File: src/rtl/servo_pkg.sv
// rtl/servo_pkg.sv - shared types, 50 MHz default timing constants and angle-to-width helper for the servo PWM bank
package servo_pkg;

  typedef logic [7:0] angle_t;

  localparam int unsigned FRAME_CYC_50M   = 1000000;
  localparam int unsigned MIN_CYC_544US   = 27200;
  localparam int unsigned CYC_PER_DEG_50M = 515;
  localparam int unsigned SERVO_MAX_ANGLE = 180;

  // Clamped pulse width in clock cycles, computed at 32 bits so no product is truncated.
  function automatic logic [31:0] angle_to_cycles(
    input angle_t      angle,
    input int unsigned min_cyc,
    input int unsigned cyc_per_deg,
    input int unsigned max_angle
  );
    logic [31:0] ang_c;
    ang_c = ({24'd0, angle} > max_angle) ? max_angle : {24'd0, angle};
    return min_cyc + ang_c * cyc_per_deg;
  endfunction

endpackage

File: src/rtl/servo_pwm_channel.sv
// rtl/servo_pwm_channel.sv - one servo channel: target/active angle, width register, comparator output
// Optional slew limiting toward the target is enabled by SERVO_BANK_SLEW_EN.
module servo_pwm_channel
  import servo_pkg::*;
#(
  parameter int unsigned CW           = 20,
  parameter int unsigned MIN_CYC      = MIN_CYC_544US,
  parameter int unsigned CYC_PER_DEG  = CYC_PER_DEG_50M,
  parameter int unsigned MAX_ANGLE    = SERVO_MAX_ANGLE,
  parameter int unsigned RESET_ANGLE  = 90,
  parameter int unsigned MAX_STEP_DEG = 5
) (
  input  logic          clk,
  input  logic          rst,
  input  logic [CW-1:0] cnt,
  input  logic          wrap,
  input  angle_t        new_target,
  input  logic          new_target_valid,
  output logic          servo,
  output logic          at_target
);

  localparam angle_t        RESET_A = angle_t'((RESET_ANGLE > MAX_ANGLE) ? MAX_ANGLE : RESET_ANGLE);
  localparam logic [CW-1:0] RESET_W = CW'(angle_to_cycles(RESET_A, MIN_CYC, CYC_PER_DEG, MAX_ANGLE));

  if (MAX_STEP_DEG > 255) begin : g_step_err
    $error("servo_pwm_channel: MAX_STEP_DEG does not fit an angle");
  end

  angle_t        target, active, tgt_nxt, act_nxt;
  logic [CW-1:0] width, width_nxt, cnt_nxt;

`ifdef SERVO_BANK_SLEW_EN
  localparam angle_t STEP = angle_t'(MAX_STEP_DEG);
`endif

  always_comb begin
    tgt_nxt = target;
    if (new_target_valid)
      tgt_nxt = ({24'd0, new_target} > MAX_ANGLE) ? angle_t'(MAX_ANGLE) : new_target;
`ifdef SERVO_BANK_SLEW_EN
    act_nxt = active;
    if (tgt_nxt > active)
      act_nxt = ((tgt_nxt - active) > STEP) ? active + STEP : tgt_nxt;
    else if (tgt_nxt < active)
      act_nxt = ((active - tgt_nxt) > STEP) ? active - STEP : tgt_nxt;
`else
    act_nxt = tgt_nxt;
`endif
    // Look one edge ahead so the registered output rises in the cnt==0 cycle.
    width_nxt = wrap ? CW'(angle_to_cycles(act_nxt, MIN_CYC, CYC_PER_DEG, MAX_ANGLE)) : width;
    cnt_nxt   = wrap ? '0 : cnt + CW'(1);
  end

  always_ff @(posedge clk) begin
    if (rst) begin
      target <= RESET_A;
      active <= RESET_A;
      width  <= RESET_W;
      servo  <= 1'b0;
    end else begin
      servo <= (cnt_nxt < width_nxt);
      if (wrap) begin
        target <= tgt_nxt;
        active <= act_nxt;
        width  <= width_nxt;
      end
    end
  end

  // Both operands are registers that only change on the wrap edge.
  assign at_target = (active == target);

endmodule

File: src/rtl/servo_pwm_bank.sv
// rtl/servo_pwm_bank.sv - N-channel servo PWM bank: shared frame counter, pending buffer, load arbitration
// Optional slew limiting per channel is enabled by SERVO_BANK_SLEW_EN.
module servo_pwm_bank
  import servo_pkg::*;
#(
  parameter int unsigned N_CH         = 4,
  parameter int unsigned FRAME_CYC    = FRAME_CYC_50M,
  parameter int unsigned MIN_CYC      = MIN_CYC_544US,
  parameter int unsigned CYC_PER_DEG  = CYC_PER_DEG_50M,
  parameter int unsigned MAX_ANGLE    = SERVO_MAX_ANGLE,
  parameter int unsigned RESET_ANGLE  = 90,
  parameter int unsigned MAX_STEP_DEG = 5
) (
  input  logic              clk,
  input  logic              rst,
  input  logic              load,
  input  logic [8*N_CH-1:0] angle_in,
  output logic [N_CH-1:0]   servo,
  output logic              frame_tick,
  output logic              pending,
  output logic [N_CH-1:0]   at_target
);

  localparam int unsigned CW = $clog2(FRAME_CYC);

  if (MIN_CYC + MAX_ANGLE * CYC_PER_DEG >= FRAME_CYC) begin : g_cfg_err
    $error("servo_pwm_bank: widest pulse does not fit inside one frame");
  end

  logic [CW-1:0]     cnt;
  logic              wrap;
  logic              nt_valid;
  logic [8*N_CH-1:0] pend_buf;
  logic [8*N_CH-1:0] nt_bus;

  assign wrap     = (cnt == CW'(FRAME_CYC - 1));
  assign nt_valid = wrap && (load || pending);
  // A load on the wrap edge itself is newer than anything buffered.
  assign nt_bus   = load ? angle_in : pend_buf;

  always_ff @(posedge clk) begin
    if (rst) begin
      cnt        <= CW'(FRAME_CYC - 1);
      frame_tick <= 1'b0;
      pending    <= 1'b0;
      pend_buf   <= '0;
    end else begin
      cnt        <= wrap ? '0 : cnt + CW'(1);
      frame_tick <= wrap;
      if (wrap) begin
        pending <= 1'b0;
      end else if (load) begin
        pend_buf <= angle_in;
        pending  <= 1'b1;
      end
    end
  end

  for (genvar i = 0; i < N_CH; i++) begin : g_ch
    servo_pwm_channel #(
      .CW           (CW),
      .MIN_CYC      (MIN_CYC),
      .CYC_PER_DEG  (CYC_PER_DEG),
      .MAX_ANGLE    (MAX_ANGLE),
      .RESET_ANGLE  (RESET_ANGLE),
      .MAX_STEP_DEG (MAX_STEP_DEG)
    ) u_ch (
      .clk              (clk),
      .rst              (rst),
      .cnt              (cnt),
      .wrap             (wrap),
      .new_target       (nt_bus[8*i +: 8]),
      .new_target_valid (nt_valid),
      .servo            (servo[i]),
      .at_target        (at_target[i])
    );
  end

endmodule

File: config.mk
export PLATFORM = asap7
export DESIGN_NAME = servo_pwm_bank
export DESIGN_NICKNAME = d
export VERILOG_FILES = /design/src/rtl/servo_pkg.sv /design/src/rtl/servo_pwm_channel.sv /design/src/rtl/servo_pwm_bank.sv
export SDC_FILE = /design/constraint.sdc
export NUM_CORES = 1
export LEC_CHECK = 0
export BUFFER_PORTS_ARGS = -buffer_cell BUFx2_ASAP7_75t_R
export CORE_AREA = 2.5 2.5 20.7 20.9
export CORNER = WC
export CTS_BUF_LIST = BUFx8_ASAP7_75t_R
export CTS_CLUSTER_SIZE = 8
export DETAILED_ROUTE_END_ITERATION = 6
export DIE_AREA = 0 0 23.2 23.4
export GPL_TIMING_DRIVEN = 0
export PLACE_DENSITY_LB_ADDON = 0.2
export SLEW_MARGIN = 20
export SYNTH_ARGS = -nofsm -noshare
export SYNTH_HDL_FRONTEND = slang
export SYNTH_SLANG_ARGS = --single-unit
File: constraint.sdc
# times in ps, capacitances in fF
create_clock -name clk -period 3190 [get_ports clk]
set_input_delay 319 -clock clk [delete_from_list [all_inputs] [get_ports clk]]
set_output_delay 319 -clock clk [all_outputs]
set_load 0.5 [all_outputs]
==> metrics.txt, run 1 <==
Cell Area, Placed=a little over 200 um^2; top cell type's share of synthesized area=between 20% and 30%; warnings from Yosys=1; Hold Crit Start=g_ch[0].u_ch.target[6]$_SDFFE_PP1P_; Fin Hold WS=between 70 and 80 ps; Fmax=approximately 620 MHz; latest clock arrival within the worst-skew pair=between 90 and 100 ps; leading cell type in the layout, fill and taps excluded=DFFHQNx1; Root Driver=BUFx8; Via density=about 8.4; final-report hold violation count=0; RSZ-0062 raised after global routing=no; CTS tree=done; Num CTS Buffers=17; crit path DAT=~1700 ps; Die Span X=around 23 um; Pwr Density=between 1500 and 2000 nW/um^2; DRT iter0 DRCs=372; final antenna-violating net count=0; Final period util=50.3%; final setup fails=0; Setup CP Type=input port to flop; register area share after synthesis=25.3%; kind of end point of the critical path=flop; hpwl dp=~3800 um; Area growth syn-to-layout=5.70%; setup TNS=0 ps; Simple-Gate Fraction of Synth Area=a little under a third; CP max stage cell=FAx1; clock sink count=170; die height=around 23 um; PortBufs=39; area share of fa/ha/maj cells after synthesis=about 1.8%; clk slew on worst S/H paths=around 26 ps; P_leak=between 2 and 3 uW; most frequent cells in the layout=DFFHQNx1 (170), NAND2x1 (169), BUFx2 (161), AO21x1 (121), AND2x2 (117); Core Footprint=328 um^2; crit path max fanout=10; post-synth top area cell=DFFHQNx1; Top delay family on crit path=compound AO/OA/AOI/OAI gates; r2r setup slk=~1700 ps; Crit. Startpoint=load; total gr overflow=0; post-CTS sizing=0; ant diodes=0; Global Route Usage Sum=around a tenth; flops & latches, synth=170; H-tree levels=4; xor and xnor area share after synthesis=6.38%; global placer's final weighted congestion=about 0.62; reg2reg start=cnt[0]$_SDFF_PP1_; Compound-Gate Fraction of Synth Area=roughly 29%; Total Routed Length=roughly 5000 um; synth unique cells=43; Clock Skew=about 7.5 ps; first-pass GRT wire length=approximately 7300 um; slowest stage delay, CP=93 ps; max-cap viol count=0; Vias=~15000; final core area utilization=63.2%; cell with the most instances on the worst path=AO21x1; final instance area=roughly 210 um^2; Rows=67; status=complete, no violations; Longest Clk Path Bufs=2; Initial Utilization=between 50% and 60%; First-pass DRT Iterations=4; synthesized area=196 um^2; Max Slew Vio Count=0; die area=about 540 um^2; vias in the first global route=13400; final-stage net count=approximately 1700; Slew HR=56.3%; HP Class=flop to flop; largest family of logic cells by synthesized area=simple AND/OR/NAND/NOR gates; largest net degree at the start of global routing=17; drc violations=0; CP bufs+invs=6; Worst EP required=3262 ps; share of post-route cells with drive strength above 1=slightly above 40%; Peak VDD IR=between 500 and 600 uV; WL/cell=between 2 and 3 um; I/O Pins=45; count of hold-fix buffers inserted at cts=0; top area cells in the synthesized netlist=DFFHQNx1 (25%), NAND2x1 (7.5%), AO21x1 (5.4%); Post-CTS Setup Inserts=0; Total Power=around 320 uW; Fillers=between 1500 and 2000; Worst-Margin Slew=~140 ps; Worst Setup Start Kind=input port; synthesized area per cell=around 0.12 um^2; Mapped Cells=1621; Tmin final=around 1600 ps
## per-layer routing
layer,vias up,GRT usage (%),routed length (um)
M7,-,0,0
M1,5779,-,-
M4,72,3.00,624
M6,0,0,0
M3,1077,22.0,2440
M5,0,1.69,73
M2,8499,24.1,1770
## state kept, by name, indices dropped and copies added (netlist names)
signal and cells:
pend_buf 32, frame_tick 1, pending 1, cnt 20
g_ch.u_ch.active 8, g_ch.u_ch.width 80, g_ch.u_ch.servo 4, g_ch.u_ch.target 24
## per-stage QoR
stage               setup WS, ps  std cells
floorplan                   1666       1624
global placement            1501       1797
detailed placement          1496       1797
CTS                         1598       1829
global route                1545       1829
finish                      1587       1829
## final cells by class
cell class              count  area (um^2)  share of cell area, %
multi-input cells        1218          132                   63.7
flip-flops and latches    170         49.6                   23.9
plain buffers             139         10.4                   5.01
inverters                  93         4.07                   1.96
well taps                 134         3.91                   1.88
clock buffers              19         3.32                   1.60
repair buffers             39         2.84                   1.37
clock inverters            13        0.977                  0.471
tie cells                   4        0.175                 0.0844
## synthesized netlist by cell type
cell type  number
AOI211x1       12
DFFHQNx1      170
AND2x4          1
OA211x2        77
OR3x1          58
NAND2x1       169
OA22x2         17
OAI21x1        36
OA222x2         1
TIEHIx1         1
XNOR2x1         1
AO221x1        22
AO33x2          2
AOI221x1        3
NOR3x1          8
OR5x1          15
AND5x1         12
INVx1          93
BUFx4           1
AO32x1         10
OA21x2         73
MAJx2          18
OR4x1          23
AO22x1         13
AO21x1        121
AO211x2        11
OA221x2         1
BUFx3          16
AOI21x1        32
XNOR2x2        60
AND2x2        117
AO31x2          7
AND4x1         21
FAx1            6
NOR2x1         93
OR2x2          69
AND3x1         55
AOI22x1        11
XOR2x2         17
NAND3x1         5
OA31x2         17
BUFx2         122
OAI22x1         4
## path summary, 6_finish.rpt
path	endpoint	cells past startpoint
worst max-delay path	g_ch[0].u_ch.servo$_SDFF_PP0_	29
worst min-delay path	g_ch[0].u_ch.target[6]$_SDFFE_PP1P_	1
worst max register to register	g_ch[0].u_ch.servo$_SDFF_PP0_	28
worst min register to register	g_ch[0].u_ch.target[6]$_SDFFE_PP1P_	1
## power by group
part / internal [uW] / total (uW) / switching, uW
logic: 99.5 / 209 / 107
clock network: 17.1 / 36.0 / 18.9
registers: 66.7 / 73.0 / 5.80
## worst reg2reg max path, delay by kind of cell, from the launching register on
kind,cells,stage delay [ps]
buf+inv,5,225
flops,1,114
xor+xnor,1,48
fa+ha+maj,3,222
compound gates,12,474
simple gates,7,372
## kinds of logic (layout without fill, tap and decap cells)
| kind of cell | Yosys count | in the layout |
|---|---|---|
| and+or+nand+nor | 646 | 646 |
| AOI/OAI and AO/OA | 470 | 470 |
| adders and majority gates | 24 | 24 |
| buffers and inverters | 232 | 303 |
| other | 1 | 4 |
| xor gates and xnor gates | 78 | 78 |
| DFF | 170 | 170 |
No activity file was read; power rests on OpenSTA's default activity.
==> run 2: changes to the inputs <==
ABC_AREA = 1   (was not set)
CORE_AREA = 2.5 2.5 21.2 21.4   (was 2.5 2.5 20.7 20.9)
DIE_AREA = 0 0 23.7 23.9   (was 0 0 23.2 23.4)
clock period = 1410 ps   (was 3190 ps; I/O delays follow)
==> run 2 against run 1 <==
  * Non-clock buffer count is 43 lower
  * Die area is 4.3% higher
  * Global-route usage decreased by 0.75 points
  * Register-to-register slack got worse by 1600 ps
  * First-iteration DRC count shrank 23%
  * Sequential share of layout area fell by 0.52 points
  * Clock skew increased by 1.2 ps
  * Final cell count increased by 8.9%
  * Via count down 4.9%
  * Synthesized cell count is 9.7% higher
  * Routed wire length fell by 6.3%
  * Critical endpoint is now g_ch[3].u_ch.servo$_SDFF_PP0_
==> metrics.txt, run 2 <==
status=complete, no violations; First-pass DRT Iterations=4 (unchanged); HP Class=flop to flop; Setup CP Type=flop to flop; Core Footprint=347 um^2 (+5.7%); max reg flops=80 (unchanged); H-tree levels=4 (unchanged); final core area utilization=61.1% (-2.1 points); Total Routed Length=4600 um (-6.3%); synth unique cells=44 (+2.3%); vias in the first global route=13100 (-1.8%); PortBufs=40 (+2.6%); Post-synth top cells=INVx1 (252), NAND2x1 (243), NOR2x1 (230); Top Registers=g_ch.u_ch.width: 80 flops, pend_buf: 32 flops, g_ch.u_ch.target: 24 flops; share of post-route cells with drive strength above 1=23.8% (-17 points); count of hold-fix buffers inserted at cts=0 (unchanged); Top delay family on crit path=simple AND/OR/NAND/NOR gates; slowest stage delay, CP=117 ps (+24 ps); share of flip-flops with an asynchronous set or reset=0% (unchanged); Global Route Usage Sum=9.79% (-0.75 points); M3 wire length=2330 um (-4.4%); Tmin final=1340 ps; CP bufs+invs=5 (-1); leading cell type in the layout, fill and taps excluded=INVx1; P_leak=2.58 uW (-3.9%); Area growth syn-to-layout=6.12%; die area=566 um^2 (+4.3%); top area cells in the synthesized netlist=DFFHQNx1 (25%), NAND2x1 (11%), NOR2x1 (10%); crit path DAT=1412 ps (-262 ps); Vias=14700 (-4.9%); post-synth top area cell=DFFHQNx1; hpwl dp=3700 um (-3.6%); crit path max fanout=8 (-2); Rows=69 (+3.0%); Worst Setup Start Kind=flop; warnings from Yosys=1 (unchanged); flops & latches, synth=170 (unchanged); synthesized area per cell=0.112 um^2 (-7.2%); Fillers=1975 (+9.8%); Worst EP required=1482 ps (-1780 ps); Longest Clk Path Bufs=2 (unchanged); total gr overflow=0 (unchanged); Peak VDD IR=1350 uV (+170%); Max Slew Vio Count=0 (unchanged); die height=23.9 um (+2.1%); CP max stage cell=DFFHQNx1; RSZ-0062 raised after global routing=no; DR WL M4=456 um (-27%); Final period util=roughly 95%; Synth Flop Type=DFFHQNx1; final setup fails=0 (unchanged); kind of end point of the critical path=flop; register area share after synthesis=24.8% (-0.45 points); largest net degree at the start of global routing=17 (unchanged); Root Driver=BUFx8; Top reg by flops=g_ch.u_ch.width; WL/cell=2.31 um (-14%); final-report hold violation count=0 (unchanged); synthesized area=200 um^2 (+1.8%); drc violations=0 (unchanged); latest clock arrival within the worst-skew pair=98 ps (+2 ps); Slew HR=43.6% (-13 points); Pwr Density=4210 nW/um^2 (+170%); Mapped Cells=1779 (+9.7%); Routed M2 length=1770 um (about the same); Clock Skew=8.71 ps (+1.16 ps); Worst-Margin Slew=181 ps (+40.8 ps); clock sink count=170 (unchanged); Num CTS Buffers=17 (unchanged); most frequent cells in the layout=INVx1 (252), NAND2x1 (243), NOR2x1 (230), DFFHQNx1 (170), AOI21x1 (126); Die Span X=23.7 um (+2.2%); final antenna-violating net count=0 (unchanged); max-cap viol count=0 (unchanged); most common cell in the netlist=INVx1; CTS tree=done; setup TNS=0 ps (unchanged); Initial Utilization=57.5% (-2.2 points); post-CTS sizing=0 (unchanged); Post-CTS Setup Inserts=0 (unchanged); top cell type's share of synthesized area=24.8% (-0.45 points); Fmax=746 MHz; clk slew on worst S/H paths=33 ps (+7 ps); ant diodes=0 (unchanged); first-pass GRT wire length=7010 um (-4.2%); register area=49.6 um^2 (unchanged); area of the multi-input gates=131 um^2 (-1.1%); DRT iter0 DRCs=285 (-23%); Via density=7.36 (-13%); global placer's final weighted congestion=0.600 (-3.1%); final-stage net count=1882 (+9.2%); I/O Pins=45 (unchanged)
[run 2: cell count changes in the layout (fill, tap and decap cells not counted), moves of 40 or more]
cell     delta
INVx1     +155
NOR2x1    +137
AOI21x1    +94
OAI21x1    +75
NAND2x1    +74
OA211x2    -70
OR2x2      -48
OR3x1      -45
XNOR2x2    -44
AO21x1     -40
[run 2: area by class of cell]
| type | count | share of cell area, % |
|---|---|---|
| Multi-Input combinational cell | 1244 | 61.6 |
| Sequential cell | 170 | 23.4 |
| Inverter | 269 | 5.68 |
| Buffer | 95 | 3.49 |
| Tap cell | 138 | 1.90 |
| Clock buffer | 18 | 1.49 |
| Timing Repair Buffer | 40 | 1.38 |
| Clock inverter | 14 | 0.949 |
| Tie cell | 4 | 0.0825 |
[run 2: path summary, 6_finish.rpt]
check | start | to | slack, ps | cells after the start
max reg2reg | cnt[0]$_SDFF_PP1_ | g_ch[3].u_ch.servo$_SDFF_PP0_ | 70 | 29
min reg2reg | g_ch[3].u_ch.width[17]$_SDFFE_PP0P_ | g_ch[3].u_ch.width[17]$_SDFFE_PP0P_ | 88 | 1
min | g_ch[3].u_ch.width[17]$_SDFFE_PP0P_ | g_ch[3].u_ch.width[17]$_SDFFE_PP0P_ | 88 | 1
max | cnt[0]$_SDFF_PP1_ | g_ch[3].u_ch.servo$_SDFF_PP0_ | 70 | 29
[run 2: cells by family after synthesis]
logic type / share of synthesized area [%]
AO/OA/AOI/OAI: 24.8
XOR/XNOR: 4.67
adder cells (fa/ha/maj): 0.876
buffers and inverters: 9.73
flip-flops: 24.8
other: 0.0219
AND/OR/NAND/NOR: 35.0
[run 2: through the flow]
stage	power, uW	cells	setup slack (ps)	hold WS [ps]	area, um^2
6_report	892	1992	69.6	88.1	212
5_1_grt	925	1992	30.5	90.8	212
2_1_floorplan	729	1782	206	81.0	200
3_5_place_dp	806	1960	71.2	86.0	207
3_3_place_gp	799	1960	86.5	87.8	207
4_1_cts	889	1992	90.6	87.8	212
[run 2: layer usage]
metal	GRT usage, %	part of all wire [%]
M2	22.2	38
M3	20.8	51
M4	2.93	9.9
M5	1.07	0.89
M6	0	0
M7	0	0
[run 2: report_power, final]
group          switching (uW)  total, uW  internal (uW)
clock                    47.4       86.0           38.6
sequential               13.0        174            160
combinational             380        632            250
total                     440        892            449
==> run 3: changes to the inputs <==
CORE_AREA = 2.5 2.5 20.9 21.1   (was 2.5 2.5 21.2 21.4)
DIE_AREA = 0 0 23.4 23.6   (was 0 0 23.7 23.9)
PLACE_DENSITY = 0.79   (was not set)
PLACE_DENSITY_LB_ADDON = not set   (was 0.2)
clock period = 1720 ps   (was 1410 ps; I/O delays follow)
==> run 3 against run 2 <==
  * Die area down 2.5%
  * First-iteration DRC count grew 3.9%
  * Register-to-register slack gained 310 ps
  * Critical path depth unchanged
  * Sequential cell count unchanged
  * Total power fell by 18%
  * Routed wire length decreased by 2.4%
  * Sequential power fell by 18%
  * Via count increased by 0.35%
  * Combinational power fell by 18%
  * Largest cell class unchanged
==> metrics.txt, run 3 (synthesized netlist as in run 2, its figures left out) <==
status=complete, no violations; Initial Utilization=59.2% (+1.7 points); vias in the first global route=13400 (+2.0%); reg2reg start=cnt[1]$_SDFF_PP1_; kind of end point of the critical path=flop; Setup CP Type=flop to flop; Slew HR=44.9% (+1.3 points); M2 Resource Use GR=21.6% (-0.61 points); Rows=68 (-1.4%); RR Endpoint=g_ch[3].u_ch.servo$_SDFF_PP0_; clk slew on worst S/H paths=28 ps (-5 ps); Sw Ratio=49.1% (-0.26 points); drc violations=0 (unchanged); Top delay family on crit path=simple AND/OR/NAND/NOR gates; gr busiest metal=M2; FF-to-FF path depth=29 (unchanged); Worst-Margin Slew=176 ps (-4.28 ps); CTS tree=done; final antenna-violating net count=0 (unchanged); global placer's final weighted congestion=0.605 (+0.75%); Post-CTS Setup Inserts=0 (unchanged); RSZ-0062 raised after global routing=no; WL/cell=2.26 um (-2.2%); M3 usage in global routing=20.8% (about the same); latest clock arrival within the worst-skew pair=97 ps (about the same); Fmax=747 MHz (+0.16%); HP Class=flop to flop; final-stage net count=1882 (unchanged); hpwl dp=3640 um (-1.6%); slowest stage delay, CP=119 ps (+2 ps); Die Span X=23.4 um (-1.3%); max reg flops=80 (unchanged); hold path depth=1 (unchanged); global routing usage on M4=3.08% (+0.15 points); leading cell type in the layout, fill and taps excluded=INVx1; die height=23.6 um (-1.3%); Total Routed Length=4490 um (-2.4%); Clock Skew=8.05 ps (-0.653 ps); Core Footprint=337 um^2 (-2.9%); final instance area=211 um^2 (-0.46%); Via density=7.40 (+0.50%); Top reg by flops=g_ch.u_ch.width; Worst EP required=1792 ps (+310 ps); Root Driver=BUFx8; first-pass GRT wire length=6990 um (-0.23%); max-cap viol count=0 (unchanged); sequential power share=19.6% (about the same); clock sink count=170 (unchanged); largest net degree at the start of global routing=17 (unchanged); P_leak=2.58 uW (-0.23%); Pwr Density=3450 nW/um^2 (-18%); Routed M2 length=1630 um (-7.9%); Max Slew Vio Count=0 (unchanged); M3 wire length=2270 um (-2.7%); setup TNS=0 ps (unchanged); Final period util=77.8% (-17 points); I/O Pins=45 (unchanged); crit path max fanout=8 (unchanged); First-pass DRT Iterations=3 (-1); CP max stage cell=DFFHQNx1; total gr overflow=0 (unchanged); r2r setup slk=382 ps (+312 ps); Tmin final=1338 ps (-2.13 ps); count of hold-fix buffers inserted at cts=0 (unchanged); Worst Setup Start Kind=flop; final-report hold violation count=0 (unchanged); P_int=368 uW (-18%); final setup fails=0 (unchanged); ant diodes=0 (unchanged); CP bufs+invs=5 (unchanged); Hold Path End=g_ch[3].u_ch.width[17]$_SDFFE_PP0P_; Gate power share=71.2% (+0.3 points); post-CTS sizing=0 (unchanged); crit path DAT=1410 ps (-2 ps); share of post-route cells with drive strength above 1=23.7% (-0.095 points); DRT iter0 DRCs=296 (+3.9%); Cell Area, Placed=207 um^2 (about the same); Num CTS Buffers=17 (unchanged); H-tree levels=4 (unchanged); Area growth syn-to-layout=5.64%; most frequent cells in the layout=INVx1 (253), NAND2x1 (243), NOR2x1 (230), DFFHQNx1 (170), AOI21x1 (126); die area=552 um^2 (-2.5%); Psw=358 uW (-19%); Top Registers=g_ch.u_ch.width: 80 flops, pend_buf: 32 flops, g_ch.u_ch.target: 24 flops; DR WL M4=511 um (+12%); Global Route Usage Sum=9.79% (about the same); Longest Clk Path Bufs=2 (unchanged); Peak VDD IR=1090 uV (-19%); Vias=14700 (+0.35%); Hold Crit Start=g_ch[3].u_ch.width[17]$_SDFFE_PP0P_; Clock power frac=9.2% (-0.4 points); PortBufs=40 (unchanged)
[run 3: area by class of cell]
| type | instances | area, um^2 |
|---|---|---|
| Clock inverter | 12 | 0.919 |
| Clock buffer | 19 | 3.32 |
| Buffer | 95 | 7.39 |
| Multi-Input combinational cell | 1244 | 131 |
| Fill cell | 1864 | 126 |
| Tie cell | 4 | 0.175 |
| Timing Repair Buffer | 40 | 2.92 |
| Tap cell | 136 | 3.97 |
| Inverter | 269 | 12.0 |
| Sequential cell | 170 | 49.6 |
[run 3: how the worst max path moves through the flow]
stage,start,to,slack (ps),cells past startpoint
final,cnt[1]$_SDFF_PP1_,g_ch[3].u_ch.servo$_SDFF_PP0_,382,29
after global routing,cnt[1]$_SDFF_PP1_,g_ch[3].u_ch.servo$_SDFF_PP0_,335,29
after CTS,cnt[1]$_SDFF_PP1_,g_ch[3].u_ch.servo$_SDFF_PP0_,399,29
after detailed placement,load,g_ch[1].u_ch.servo$_SDFF_PP0_,347,33
after global placement,load,g_ch[1].u_ch.servo$_SDFF_PP0_,367,33
after floorplan,load,g_ch[1].u_ch.servo$_SDFF_PP0_,485,32
[run 3: routing by layer]
layer / part of all wire (%) / up-vias
M1: - / 5789
M2: 36 / 8056
M3: 51 / 807
M4: 11 / 64
M5: 1.8 / 0
M6: 0 / 0
M7: 0 / -
[run 3: per-stage QoR]
stage | power, uW | hold slack (ps) | utilization [%] | std cells | setup slack (ps)
floorplan | 598 | 81.0 | - | 1782 | 485
global placement | 654 | 86.5 | 61.3 | 1958 | 367
detailed placement | 660 | 87.3 | 61.3 | 1958 | 347
CTS | 725 | 88.9 | 62.6 | 1989 | 399
global route | 755 | 92.2 | 62.6 | 1989 | 335
finish | 728 | 88.4 | 62.6 | 1989 | 382
[run 3: worst register-to-register path, delay by kind of cell (launching register included)]
| kind | cells | stage delay (ps) |
|---|---|---|
| adders and majority gates | 1 | 101 |
| and+or+nand+nor | 15 | 681 |
| buffers and inverters | 5 | 158 |
| xor gates and xnor gates | 1 | 57 |
| DFF | 1 | 119 |
| AOI/OAI and AO/OA | 7 | 198 |
[run 3: power groups by stage]
stage	Sequential [uW]	Combinational [uW]	Clock, uW
global placement	146	508	0
finish	143	518	66.9
detailed placement	146	514	0
global route	144	541	69.8
floorplan	145	453	0
CTS	143	515	66.9
